$ cat src/rtl/pc_fetch_unit.sv
// Program-counter stage of the fetch path: sequential/branch/jump PC selection, stall hold,
// buffered redirect during stall. Optional range check enabled by PC_BOUND_CHECK_EN.
module pc_fetch_unit #(
  parameter logic [31:0] RESET_PC   = 32'h0000_0000,
  parameter int unsigned IMEM_DEPTH = 1024
) (
  input  logic        i_clk,
  input  logic        i_rst,
  input  logic        i_stall,
  input  logic        i_branch_taken,
  input  logic [31:0] i_branch_target,
  input  logic        i_jump,
  input  logic [31:0] i_jump_target,
  output logic [31:0] o_pc,
  output logic        o_fetch_valid,
  output logic        o_flush,
  output logic        o_redirect_pending,
  output logic        o_pc_fault
);

  typedef enum logic [1:0] {StRun, StPend, StFault} state_e;

  state_e      r_state;
  logic [31:0] r_pc;
  logic [31:0] r_pend_target;
  logic        r_fetch_valid;
  logic        r_flush;
  logic        r_pend;
  logic        r_fault;

  state_e      w_state_next;
  logic [31:0] w_pc_next;
  logic [31:0] w_pend_target_next;
  logic        w_fetch_valid_next;
  logic        w_flush_next;
  logic        w_pend_next;
  logic        w_fault_next;

  logic        w_redirect;
  logic [31:0] w_target;
  logic        w_load;
  logic [31:0] w_cand;
  logic        w_cand_flush;
  logic        w_out_of_range;

  // Branch belongs to the older instruction, so it wins over a same-cycle jump.
  assign w_redirect = i_branch_taken | i_jump;
  assign w_target   = i_branch_taken ? i_branch_target : i_jump_target;

`ifdef PC_BOUND_CHECK_EN
  assign w_out_of_range = (w_cand >= 32'(IMEM_DEPTH));
`else
  assign w_out_of_range = 1'b0;
`endif

  always_comb begin
    w_state_next       = r_state;
    w_pc_next          = r_pc;
    w_pend_target_next = r_pend_target;
    w_fetch_valid_next = 1'b1;
    w_flush_next       = 1'b0;
    w_pend_next        = r_pend;
    w_fault_next       = r_fault;
    w_load             = 1'b0;
    w_cand             = r_pc;
    w_cand_flush       = 1'b0;

    unique case (r_state)
      StRun: begin
        if (i_stall) begin
          if (w_redirect) begin
            w_pend_target_next = w_target;
            w_pend_next        = 1'b1;
            w_state_next       = StPend;
          end
        end else begin
          w_load       = 1'b1;
          w_cand       = w_redirect ? w_target : r_pc + 32'd1;
          w_cand_flush = w_redirect;
        end
      end
      StPend: begin
        // The buffered redirect is older than anything arriving now; new ones are dropped.
        if (!i_stall) begin
          w_load       = 1'b1;
          w_cand       = r_pend_target;
          w_cand_flush = 1'b1;
          w_pend_next  = 1'b0;
          w_state_next = StRun;
        end
      end
      StFault: begin
        w_fetch_valid_next = 1'b0;
      end
      default: begin
        w_state_next = StRun;
      end
    endcase

    if (w_load) begin
      if (w_out_of_range) begin
        w_state_next       = StFault;
        w_fault_next       = 1'b1;
        w_fetch_valid_next = 1'b0;
      end else begin
        w_pc_next    = w_cand;
        w_flush_next = w_cand_flush;
      end
    end
  end

  always_ff @(posedge i_clk) begin
    if (i_rst) begin
      r_state       <= StRun;
      r_pc          <= RESET_PC;
      r_pend_target <= 32'h0000_0000;
      r_fetch_valid <= 1'b0;
      r_flush       <= 1'b0;
      r_pend        <= 1'b0;
      r_fault       <= 1'b0;
    end else begin
      r_state       <= w_state_next;
      r_pc          <= w_pc_next;
      r_pend_target <= w_pend_target_next;
      r_fetch_valid <= w_fetch_valid_next;
      r_flush       <= w_flush_next;
      r_pend        <= w_pend_next;
      r_fault       <= w_fault_next;
    end
  end

  assign o_pc               = r_pc;
  assign o_fetch_valid      = r_fetch_valid;
  assign o_flush            = r_flush;
  assign o_redirect_pending = r_pend;
`ifdef PC_BOUND_CHECK_EN
  assign o_pc_fault         = r_fault;
`else
  assign o_pc_fault         = 1'b0;
`endif

endmodule

$ cat config.mk
export PLATFORM = asap7
export DESIGN_NAME = pc_fetch_unit
export DESIGN_NICKNAME = d
export VERILOG_FILES = /design/src/rtl/pc_fetch_unit.sv
export SDC_FILE = /design/constraint.sdc
export NUM_CORES = 1
export LEC_CHECK = 0
export BUFFER_PORTS_ARGS = -buffer_cell BUFx4_ASAP7_75t_R
export CAP_MARGIN = 20
export CORE_UTILIZATION = 35
export CORNER = TC
export DETAILED_ROUTE_END_ITERATION = 6
export GPL_TIMING_DRIVEN = 0
export PLACE_DENSITY_LB_ADDON = 0.25
export SLEW_MARGIN = 20
export SYNTH_ARGS = -nofsm -noshare
export SYNTH_HDL_FRONTEND = slang
export SYNTH_SLANG_ARGS = --single-unit
$ cat constraint.sdc
# times in ps, capacitances in fF
create_clock -name i_clk -period 940 [get_ports i_clk]
set_clock_uncertainty 15 [all_clocks]
set_input_delay 188 -clock i_clk [delete_from_list [all_inputs] [get_ports i_clk]]
set_output_delay 188 -clock i_clk [all_outputs]
set_load 2 [all_outputs]
# After elaboration in Yosys (flattened, before gate mapping)
# Cells that the tools add are included.
# classes
add_sub_neg,1
multipliers,0
div_mod_pow,0
order_cmp,0
eq_ne,6
shift,0
n_mux,18
bitwise_logic,3
reduce_logical,8
# op_table
op,n
2-to-1 mux 32 bit,4
one-hot mux 32 bit (2 select lines),1
adder 32 x 1 -> 32 bit (second input constant),1
AND reduction 4 bit,3
inequality test 2 bit (second input constant),4
2-to-1 mux 1 bit,7
2-to-1 mux 2 bit,3
one-hot mux 2 bit (3 select lines),1
one-hot mux 1 bit (2 select lines),2
OR reduction 2 bit,2
AND reduction 3 bit,1
== test 2 x 1 -> 1 bit (second input constant),1
== test 2 bit (second input constant),1
zero test 2 bit,1
inverter 1 bit,2
nonzero test 2 bit,1
bitwise OR 1 bit,1
# totals
regBits,69
latchBits,0
ramBits,0
romBits,0
input_bits,69
output_inout_bits,36
word_cells,42
n_memories,0

# Longest topological paths before layout
# Gate-level depths: netlist of run 1.
# depth
word_depth,5
ltp_mapped,7
mapped_depth_nobuf,5

# Worst setup path after synthesis of run 1
# Ideal clock, no wire load.
# synth_timing
path_kind,input -> register
startpoint,input port i_branch_taken
endpoint,register r_pend_target[20]
setup_time_ps,20.1
t_arrival_ps,397.2
t_required_ps,904.9
slack_ps,507.6
path_stages,7
n_path_buf,2
path_cell_list,BUFx2 -> NOR2x1 -> NOR2x1 -> AND2x2 -> BUFx2 -> NAND2x1 -> OA211x2
# synth_via
elab_chain_len,2
word_cells_on_any_way,3
classes_between,mux: 1; bitwise: 1; reduce/logical: 1
# synth_lines
element,line,text
"start, declared",10,"input logic i_branch_taken,"
bitwise OR 1 bit,47,assign w_redirect = i_branch_taken | i_jump;
AND reduction 3 bit (no line),-,
"end signal, assigned",124,r_pend_target <= w_pend_target_next;
"end, declared",25,logic [31:0] r_pend_target;
# Parallel ways exist; a longest one is shown, timed or not.
# A chain may end at the register's enable or synchronous reset.

==> results.md, run 1 <==
- Final critical-path share of the clock period: 54.76%
- Hold buffer count at CTS: 0
- Final RePlAce weighted congestion: 0.5562
- Yosys warnings: 1
- Synthesized area divided by synthesized cell count: 0.1203 um2
- Worst-path clk slew: 23 ps
- Clock latency of the later-clocked register in the worst-skew pair: 63 ps
- Area added between synthesis and finish: 23.66%
- Actual transition at the worst max-transition pin: 102.9 ps
- Main flop type after synthesis: DFFHQNx1_ASAP7_75t_R
- RSZ-0062 raised after global routing: false
- Post-cts sizing count: 0
- Number of different library cells in the post-synthesis netlist: 28
- Chip Width: 15.45 um
- Routed wire per std cell: 2.399 um
- Power, Total: 0.2280 mW
- Crit path required time: 737 ps
- Overflow left after global routing: 0
- Origin of the worst setup path: r_state[0]
- CP endpoint kind: primary output
- Max clock buf depth: 2
- Worst-case vdd ir drop: 0.0008567 V
- Outcome: finished, final reports clean
- Floorplan core area: 177.2 um2
- Crit-path max FO: 10
- Setup WS pre-CTS: 476.9 ps
- Startpoint Class: flip-flop
- Number of port buffers: 100
- Largest net degree at the start of global routing: 12
- Worst setup slack after layout: 425.3 ps
- Layout net count: 706
- Static Leakage: 65.62 nW
- Net count of the mapped netlist: 595
- Number of synthesized register bits: 67
- CTS sink count: 67
- Clock H-tree levels: 3
- DR vias/cell: 7.596
- Vertical die dimension: 15.45 um
- Share of post-route cells with drive strength above 1: 43.30%
- Number of buffers created by CTS: 9
- Remaining DRCs: 0
- Starting density of the core: 35.71%
- Vias in the first global route: 5200
- Async set or reset register ratio after synthesis: 0%
- I/O pin cnt: 105
- Worst flop-to-flop path startpoint: r_state[0]
- Utilization of the core after routing: 44.17%
- Post-CTS setup buffer count: 0
- Fin crit period: 514.7 ps
- First-pass GRT wire length: 2750 um
- Number of placement rows: 49
- Final Max Slew Viols: 0
- Antenna Nets Post-Route: 0
- Final number of setup-violating endpoints: 0
- Start-to-end type of the worst setup path: flip-flop to primary output
- Number of instances in the synthesized netlist: 526
- Maximum Capacitance Violations: 0
- Arrival time of the worst setup path: 312 ps
- Final-report hold violation count: 0
- Setup tns final: 0 ps
- Total power density per cell area: 2913 nW/um2
- Filler Cell Count: 933
- Drt initial violations: 148
- Share of the yosys chip area belonging to registers: 30.88%
- Wire length reported by the detailed router: 1775 um
- Fmax: 1943 MHz
- Clock Root Buffer: BUFx4_ASAP7_75t_R
- Total inserted antenna cells: 0
- Die outline area: 238.5 um2
- Detailed-route via count: 5621
- Class of the most critical hold timing path: flip-flop to flip-flop
- Worst rel slew slack: 67.84%
- Clock tree from TritonCTS: done
- Total Routing Usage GR: 9.035%
- Detailed-router iteration count before antenna repair: 4
- Start point of the worst hold path: o_pc[31]
- Cell area after synthesis: 63.28 um2
- Sum of net half-perimeters after detailed placement: 1414 um
## where the power goes
| group | total [mW] | internal, mW | switching, mW |
|---|---|---|---|
| clock network | 0.0676 | 0.0352 | 0.0324 |
| logic | 0.0620 | 0.0325 | 0.0294 |
| registers | 0.0984 | 0.0922 | 0.00614 |
## layout make-up
cell class | instances | area [um2] | area share (%)
clock buffer | 14 | 1.764 | 2.255
tie | 1 | 0.04374 | 0.05590
tap | 98 | 2.858 | 3.652
buffer | 45 | 3.368 | 4.304
timing repair buffer | 100 | 10.21 | 13.04
sequential | 67 | 19.54 | 24.97
inverter | 58 | 2.537 | 3.242
clock inverter | 2 | 0.1458 | 0.1863
multi-input combinational | 355 | 37.79 | 48.30
## synth_stat cells (5+ instances only)
cell / instances / area [um2]
OR3x1_ASAP7_75t_R: 21 / 1.837
BUFx2_ASAP7_75t_R: 43 / 3.135
OA21x2_ASAP7_75t_R: 24 / 2.449
DFFHQNx1_ASAP7_75t_R: 67 / 19.54
OA211x2_ASAP7_75t_R: 44 / 5.132
AND2x2_ASAP7_75t_R: 38 / 3.324
OAI21x1_ASAP7_75t_R: 22 / 2.566
AO32x1_ASAP7_75t_R: 12 / 1.400
OR2x2_ASAP7_75t_R: 8 / 0.6998
AOI21x1_ASAP7_75t_R: 13 / 1.516
NAND2x1_ASAP7_75t_R: 43 / 3.762
OR4x1_ASAP7_75t_R: 15 / 1.531
AO21x1_ASAP7_75t_R: 53 / 4.636
AND3x1_ASAP7_75t_R: 8 / 0.6998
AOI221x1_ASAP7_75t_R: 17 / 3.470
INVx1_ASAP7_75t_R: 58 / 2.537
AO221x1_ASAP7_75t_R: 17 / 2.479
OR5x1_ASAP7_75t_R: 5 / 0.5832
NOR2x1_ASAP7_75t_R: 7 / 0.6124
## final timing paths
check                       end  slack, ps  depth (start not counted)
min reg2reg            o_pc[31]         56                          1
min                    o_pc[31]         56                          1
max          o_redirect_pending        425                          5
max reg2reg   r_pend_target[20]        604                          7
## critical path, cell delays in order (launching register included)
cell and delay, ps:
DFFHQNx1_ASAP7_75t_R 50, BUFx2_ASAP7_75t_R 32, INVx1_ASAP7_75t_R 38, BUFx2_ASAP7_75t_R 46
BUFx2_ASAP7_75t_R 43, BUFx4_ASAP7_75t_R 36
## state kept, by name, indices dropped and copies added (netlist names)
signal,cells
o_pc,32
r_state,1
o_flush,1
o_fetch_valid,1
r_pend_target,32
## metal layers
layer,vias up,GRT usage [%],wire length [um]
M7,-,0,0
M6,0,0,0
M5,2,2.863,66
M4,66,2.625,198
M3,402,17.21,818
M2,3025,21.32,690
M1,2126,-,-
## stage by stage
step / cells / hold slack [ps] / area [um2]
6_report: 740 / 56.08 / 78.25
5_1_grt: 740 / 59.54 / 78.25
4_1_cts: 740 / 55.68 / 78.25
3_5_place_dp: 724 / 55.06 / 76.34
3_3_place_gp: 724 / 55.08 / 76.34
2_1_floorplan: 526 / 51.27 / 63.28
## cell families after synthesis
group	synth area share, %
compound gates	38.48
simple gates	21.24
buf+inv	9.332
flops	30.88
other cells	0.06912
## cells in the final DEF (no fill, tap or decap), drive strengths merged
| master | instances |
|---|---|
| AO32 | 12 |
| INV | 60 |
| OA22 | 2 |
| AO21 | 53 |
| OR3 | 21 |
| AND3 | 8 |
| AOI22 | 1 |
| AO221 | 17 |
| BUF | 159 |
| DFFHQN | 67 |
| AOI21 | 13 |
| OA21 | 24 |
| NAND3 | 1 |
| OR4 | 16 |
| OR2 | 8 |
| OAI21 | 22 |
| OR5 | 5 |
| AND2 | 38 |
| AOI221 | 17 |
| TIELO | 1 |
| OA211 | 44 |
| AND5 | 1 |
| AO22 | 2 |
| NAND2 | 43 |
| NOR2 | 7 |
Power figures use the tool's default switching activity.
==> run 2, diff against run 1 <==
--- a/config.mk
+++ b/config.mk
@@ -5,6 +5,7 @@
 export SDC_FILE = /design/constraint.sdc
 export NUM_CORES = 1
 export LEC_CHECK = 0
+export ABC_AREA = 1
 export BUFFER_PORTS_ARGS = -buffer_cell BUFx4_ASAP7_75t_R
 export CAP_MARGIN = 20
 export CORE_UTILIZATION = 35
==> constraint.sdc (replaced) <==
# times in ps, capacitances in fF
create_clock -name i_clk -period 430 [get_ports i_clk]
set_clock_uncertainty 15 [all_clocks]
set_input_delay 86 -clock i_clk [delete_from_list [all_inputs] [get_ports i_clk]]
set_output_delay 86 -clock i_clk [all_outputs]
set_load 2 [all_outputs]
==> results.md, run 2 <==
- Destination of the worst hold path: r_pend_target[17]
- Total power density per cell area: 5739 nW/um2 (+97%)
- Area added between synthesis and finish: 21.53%
- Most used standard cell by instance count after synthesis: OA21x2_ASAP7_75t_R
- Total Routing Usage GR: 8.277% (-0.76 points)
- Worst reg2reg path endpoint: o_pc[31]
- Layout net count: 772 (+9.3%)
- Power, Total: 0.4841 mW (+110%)
- Most area-consuming cells after synthesis: DFFHQNx1_ASAP7_75t_R (28%), AOI21x1_ASAP7_75t_R (14%), OA21x2_ASAP7_75t_R (13%)
- Highest-count cells in the layout ignoring fill and taps: BUFx4_ASAP7_75t_R (110), OA21x2_ASAP7_75t_R (90), AOI21x1_ASAP7_75t_R (83)
- Drt initial violations: 61 (-59%)
- Antenna Nets Post-Route: 0 (unchanged)
- I/O pin cnt: 105 (unchanged)
- Maximum Capacitance Violations: 0 (unchanged)
- Filler Cell Count: 1065 (+14%)
- Vertical die dimension: 16.08 um (+4.1%)
- RSZ-0062 raised after global routing: false
- Setup tns final: 0 ps (unchanged)
- Actual transition at the worst max-transition pin: 64.46 ps (-38.45 ps)
- Crit-path max FO: 5 (-5)
- Biggest area consumer among synthesized cells: DFFHQNx1_ASAP7_75t_R
- Worst rel slew slack: 79.86% (+12 points)
- Fin crit period: 301.6 ps
- Most common cell after layout, fill and taps aside: BUFx4_ASAP7_75t_R
- M3 WL post-DR: 801 um (-2.1%)
- Area fraction of the dominant cell type after synthesis: 28.15% (-2.7 points)
- Number of port buffers: 101 (+1.0%)
- Overflow left after global routing: 0 (unchanged)
- Final number of setup-violating endpoints: 0 (unchanged)
- Cell area after synthesis: 69.42 um2 (+9.7%)
- Routed wire per std cell: 2.126 um (-11%)
- Wire length on M2: 709 um (+2.8%)
- CP endpoint kind: primary output
- Final-report hold violation count: 0 (unchanged)
- Share of the yosys chip area belonging to registers: 28.15% (-2.7 points)
- Chip Width: 16.08 um (+4.1%)
- Worst-path clk slew: 24 ps (about the same)
- Final RePlAce weighted congestion: 0.5541 (-0.38%)
- Number of buffers created by CTS: 9 (unchanged)
- DR vias/cell: 6.716 (-12%)
- Number of synthesized register bits: 67 (unchanged)
- Ordered cell list for the critical path: INVx1 > BUFx4
- Hold depth: 1 (unchanged)
- Clock Root Buffer: BUFx4_ASAP7_75t_R
- Class of the most critical hold timing path: flip-flop to flip-flop
- Worst flop-to-flop path startpoint: o_pc[0]
- Final Max Slew Viols: 0 (unchanged)
- Max clock buf depth: 2 (unchanged)
- Final critical-path share of the clock period: 70.14%
- Detailed-router iteration count before antenna repair: 3 (-1)
- Post-cts sizing count: 0 (unchanged)
- Number of different library cells in the post-synthesis netlist: 29 (+3.6%)
- Origin of the worst setup path: o_pc[15]
- Crit path required time: 329 ps (-408 ps)
- Startpoint Class: flip-flop
- Clock tree from TritonCTS: done
- Wire length reported by the detailed router: 1722 um (-3.0%)
- Critical Path Max Stage Delay: 79 ps (+29 ps)
- Async set or reset register ratio after synthesis: 0% (unchanged)
- Fmax: 3316 MHz
- Main flop type after synthesis: DFFHQNx1_ASAP7_75t_R
- Worst setup slack after layout: 128.4 ps (-296.9 ps)
- Routed M4 length: 135 um (-32%)
- Sum of net half-perimeters after detailed placement: 1432 um (+1.2%)
- Detailed-route via count: 5440 (-3.2%)
- Setup WS pre-CTS: 100.8 ps (-376.1 ps)
- Hold buffer count at CTS: 0 (unchanged)
- R2R Setup Slk: 140 ps (-464 ps)
- Total inserted antenna cells: 0 (unchanged)
- Largest net degree at the start of global routing: 13 (+1)
- Arrival time of the worst setup path: 201 ps (-111 ps)
- Most common library cells after synthesis: OA21x2_ASAP7_75t_R (90), AOI21x1_ASAP7_75t_R (83), DFFHQNx1_ASAP7_75t_R (67), INVx1_ASAP7_75t_R (65)
- Floorplan core area: 193.3 um2 (+9.1%)
- Remaining DRCs: 0 (unchanged)
- Worst-case vdd ir drop: 0.001483 V (+73%)
- Clock H-tree levels: 3 (unchanged)
- Clock latency of the later-clocked register in the worst-skew pair: 65 ps (about the same)
- Start-to-end type of the worst setup path: flip-flop to primary output
- Outcome: finished, final reports clean
- CTS sink count: 67 (unchanged)
- Post-CTS setup buffer count: 0 (unchanged)
- Number of instances in the synthesized netlist: 591 (+12%)
- Vias in the first global route: 5279 (+1.5%)
- Start point of the worst hold path: r_pend_target[17]
- Yosys warnings: 1 (unchanged)
- Share of post-route cells with drive strength above 1: 44.35% (+1.0 points)
- Static Leakage: 70.49 nW (+7.4%)
- Starting density of the core: 35.90% (+0.19 points)
- Worst Reg2Reg Path Length in Cells: 8 (+1)
- Number of placement rows: 51 (+4.1%)
- Synthesized area divided by synthesized cell count: 0.1175 um2 (-2.4%)
- Standard cell with the maximum stage delay on the critical path: DFFHQNx1_ASAP7_75t_R
- Net count of the mapped netlist: 660 (+11%)
- Die outline area: 258.6 um2 (+8.4%)
- First-pass GRT wire length: 2706 um (-1.6%)
- Worst Hold Slack: 36.85 ps (-19.23 ps)
-- run 2: worst max-delay path by stage --
stage | endpoint | slack, ps | cells after the start
6_report | o_pc[15] | 128 | 2
3_5_place_dp | r_pend_target[24] | 101 | 8
3_3_place_gp | r_pend_target[27] | 103 | 8
4_1_cts | o_pc[15] | 124 | 2
5_1_grt | o_pc[15] | 116 | 2
2_1_floorplan | o_pc[14] | 150 | 6
-- run 2: layout make-up --
cell class	count	area, um2	area share (%)
Inverter	72	3.266	3.871
Tap cell	102	2.974	3.526
Timing Repair Buffer	101	10.31	12.22
Buffer	34	2.785	3.301
Clock inverter	5	0.4228	0.5012
Sequential cell	67	19.54	23.16
Multi-Input combinational cell	417	43.78	51.90
Tie cell	1	0.04374	0.05185
Clock buffer	11	1.239	1.469
-- run 2: kinds of logic (layout without fill, tap and decap cells) --
| kind of cell | after synthesis | count (layout) | synth area share [%] |
|---|---|---|---|
| buffers and inverters | 106 | 223 | 8.717 |
| AO/OA/AOI/OAI | 248 | 248 | 39.07 |
| flip-flops | 67 | 67 | 28.15 |
| other | 1 | 1 | 0.06301 |
| AND/OR/NAND/NOR | 169 | 169 | 24.01 |
-- run 2: worst max-delay path, delay by kind of cell, from the launching register on --
family | cells | cell delay, ps
flip-flops | 1 | 79
buffers and inverters | 2 | 56
-- run 2: power by group --
group          internal [mW]  total, mW  leakage (nW)  switching, mW
Clock                 0.0572      0.132          2.00         0.0746
Sequential             0.201      0.215          15.1         0.0140
Combinational         0.0700      0.138          53.4         0.0675
-- run 2: layer usage --
metal,global-route usage (%),share of wire [%],vias to the layer above
M2,19.23,41,2912
M4,2.274,7.8,66
M6,0,0,0
M5,3.173,4.5,0
M7,0,0,-
M1,-,-,2182
M3,15.73,47,280
-- run 2: stage by stage --
stage                     cell area, um2  std cells  utilization [%]
after floorplan                    69.42        591                -
final                              84.36        810            43.64
after global placement             82.70        794            42.78
after detailed placement           82.70        794            42.78
after global routing               84.36        810            43.64
after CTS                          84.36        810            43.64
==> run 3, diff against run 2 <==
==> constraint.sdc (replaced) <==
# times in ps, capacitances in fF
create_clock -name i_clk -period 257 [get_ports i_clk]
set_clock_uncertainty 15 [all_clocks]
set_input_delay 51.4 -clock i_clk [delete_from_list [all_inputs] [get_ports i_clk]]
set_output_delay 51.4 -clock i_clk [all_outputs]
set_load 2 [all_outputs]
==> results.md, run 3 (synthesis gave the netlist of run 2 again) <==
- Total power density per cell area: 9394 nW/um2 (+64%)
- Clock H-tree levels: 3 (unchanged)
- Sum of net half-perimeters after detailed placement: 1431 um (about the same)
- Failing checks: negative setup slack
- Chip Width: 16.08 um (unchanged)
- Vertical die dimension: 16.08 um (unchanged)
- Hold depth: 3 (+2)
- Final-report hold violation count: 0 (unchanged)
- Maximum Capacitance Violations: 0 (unchanged)
- Overflow left after global routing: 0 (unchanged)
- Floorplan core area: 193.3 um2 (unchanged)
- Largest net degree at the start of global routing: 12 (-1)
- Antenna Nets Post-Route: 0 (unchanged)
- Static Leakage: 85.41 nW (+21%)
- Total inserted antenna cells: 0 (unchanged)
- Detailed-router iteration count before antenna repair: 3 (unchanged)
- Post-Place Cell Area: 82.87 um2 (+0.21%)
- Total Routing Usage GR: 8.508% (+0.23 points)
- Worst Reg2Reg Path Length in Cells: 8 (unchanged)
- Actual transition at the worst max-transition pin: 65.61 ps (+1.152 ps)
- Crit path required time: 293 ps (-36 ps)
- Worst-path clk slew: 24 ps (about the same)
- Layout Cell Area excl Fill: 92.03 um2 (+9.1%)
- DR vias/cell: 6.534 (-2.7%)
- Clock Root Buffer: BUFx4_ASAP7_75t_R
- Arrival time of the worst setup path: 306 ps (+105 ps)
- Worst rel slew slack: 79.50% (-0.36 points)
- First-pass GRT wire length: 2788 um (+3.0%)
- Final number of setup-violating endpoints: 20 (+20)
- CP endpoint kind: flip-flop
- Fin crit period: 269.4 ps
- Remaining DRCs: 0 (unchanged)
- Highest-count cells in the layout ignoring fill and taps: BUFx4_ASAP7_75t_R (101), OA21x2_ASAP7_75t_R (90), AOI21x1_ASAP7_75t_R (83)
- Most common cell after layout, fill and taps aside: BUFx4_ASAP7_75t_R
- Share of post-route cells with drive strength above 1: 53.11% (+8.8 points)
- Vias in the first global route: 5465 (+3.5%)
- Fmax: 3712 MHz
- Class of the most critical hold timing path: input pin to flip-flop
- Start-to-end type of the worst setup path: flip-flop to flip-flop
- Crit-path max FO: 6 (+1)
- Detailed-route via count: 5711 (+5.0%)
- Start point of the worst hold path: i_rst
- Worst reg2reg path endpoint: o_pc[12]
- Wire length reported by the detailed router: 1814 um (+5.3%)
- Final RePlAce weighted congestion: 0.5523 (-0.32%)
- Clock tree from TritonCTS: done
- Final critical-path share of the clock period: 104.8%
- Worst flop-to-flop path startpoint: o_pc[3]
- Clock latency of the later-clocked register in the worst-skew pair: 64 ps (about the same)
- CTS sink count: 67 (unchanged)
- I/O pin cnt: 105 (unchanged)
- Startpoint Class: flip-flop
- Worst-case vdd ir drop: 0.003224 V (+120%)
- Routed wire per std cell: 2.076 um (-2.4%)
- Outcome: finished with violations
- R2R Setup Slk: -12 ps (-152 ps)
- Utilization of the core after routing: 47.60% (+4.0 points)
- Filler Cell Count: 1005 (-5.6%)
- Number of port buffers: 101 (unchanged)
- Area added between synthesis and finish: 32.58%
- Number of placement rows: 51 (unchanged)
- Die outline area: 258.6 um2 (unchanged)
- Drt initial violations: 113 (+85%)
- Max clock buf depth: 2 (unchanged)
- Final Max Slew Viols: 0 (unchanged)
- Starting density of the core: 35.90% (unchanged)
- Worst setup slack after layout: -12.37 ps (-140.8 ps)
- Destination of the worst hold path: r_pend_target[9]
- Number of buffers created by CTS: 9 (unchanged)
- RSZ-0062 raised after global routing: true
- Layout net count: 836 (+8.3%)
- Origin of the worst setup path: o_pc[3]
run 3: cell types whose count changed in the layout (fill, tap and decap cells not counted), sizes merged:
cell / previous run / this run
BUF: 146 / 213
INV: 77 / 74
run 3: cell type report:
cell class	count	area, um2	share of cell area, %
clock buffers	14	1.823	1.980
tie cells	1	0.04374	0.04753
inverters	72	3.616	3.929
clock inverters	2	0.1458	0.1584
flip-flops and latches	67	19.57	21.26
repair buffers	165	16.46	17.89
well taps	102	2.974	3.232
plain buffers	34	2.785	3.026
multi-input cells	417	44.61	48.48
run 3: worst max-delay path by stage:
stage | endpoint | slack (ps) | cells after the start
4_1_cts | o_pc[12] | -14 | 8
3_3_place_gp | r_pend_target[27] | -34 | 8
6_report | o_pc[12] | -12 | 8
3_5_place_dp | r_pend_target[22] | -37 | 8
2_1_floorplan | o_pc[31] | -4 | 8
5_1_grt | o_pc[12] | -20 | 8
run 3: through the flow:
step | hold slack (ps) | total power, mW | instances | worst slack [ps] | setup TNS [ps]
after floorplan | 35.60 | 0.5315 | 591 | -3.611 | -16.25
after global placement | 36.60 | 0.6011 | 794 | -34.46 | -1679
after detailed placement | 37.23 | 0.6037 | 794 | -37.04 | -1763
after CTS | 9.797 | 0.8562 | 840 | -13.67 | -110.2
after global routing | 8.650 | 0.8906 | 874 | -20.17 | -309.7
final | 12.24 | 0.8645 | 874 | -12.37 | -99.69
run 3: critical path, stage by stage (launching register included):
cell	delay (ps)
DFFHQNx1_ASAP7_75t_R	68
NOR2x1_ASAP7_75t_R	27
NAND2x2_ASAP7_75t_R	19
NOR2x2_ASAP7_75t_R	29
BUFx3_ASAP7_75t_R	28
NAND2x2_ASAP7_75t_R	9
AND2x2_ASAP7_75t_R	19
OR3x1_ASAP7_75t_R	28
AOI21x1_ASAP7_75t_R	13
run 3: layer usage:
layer	track usage, %	share of wire, %	wire length (um)
M4	2.003	8.2	149
M5	3.392	4.5	82
M7	0	0	0
M2	19.52	40	720
M6	0	0	0
M3	16.53	48	862
run 3: timing repair:
action / CTS / global route
endpoints found under the hold margin: 1 / 0
pin swaps: 19 / 25
resized for setup: 25 / 28
setup buffers: 29 / 34
hold buffers: 1 / 0
setup endpoints to repair: 66 / 72
run 3: power by group:
group / switching [mW] / total (mW) / internal, mW
Clock: 0.118 / 0.251 / 0.133
Combinational: 0.122 / 0.256 / 0.133
Sequential: 0.0213 / 0.357 / 0.336
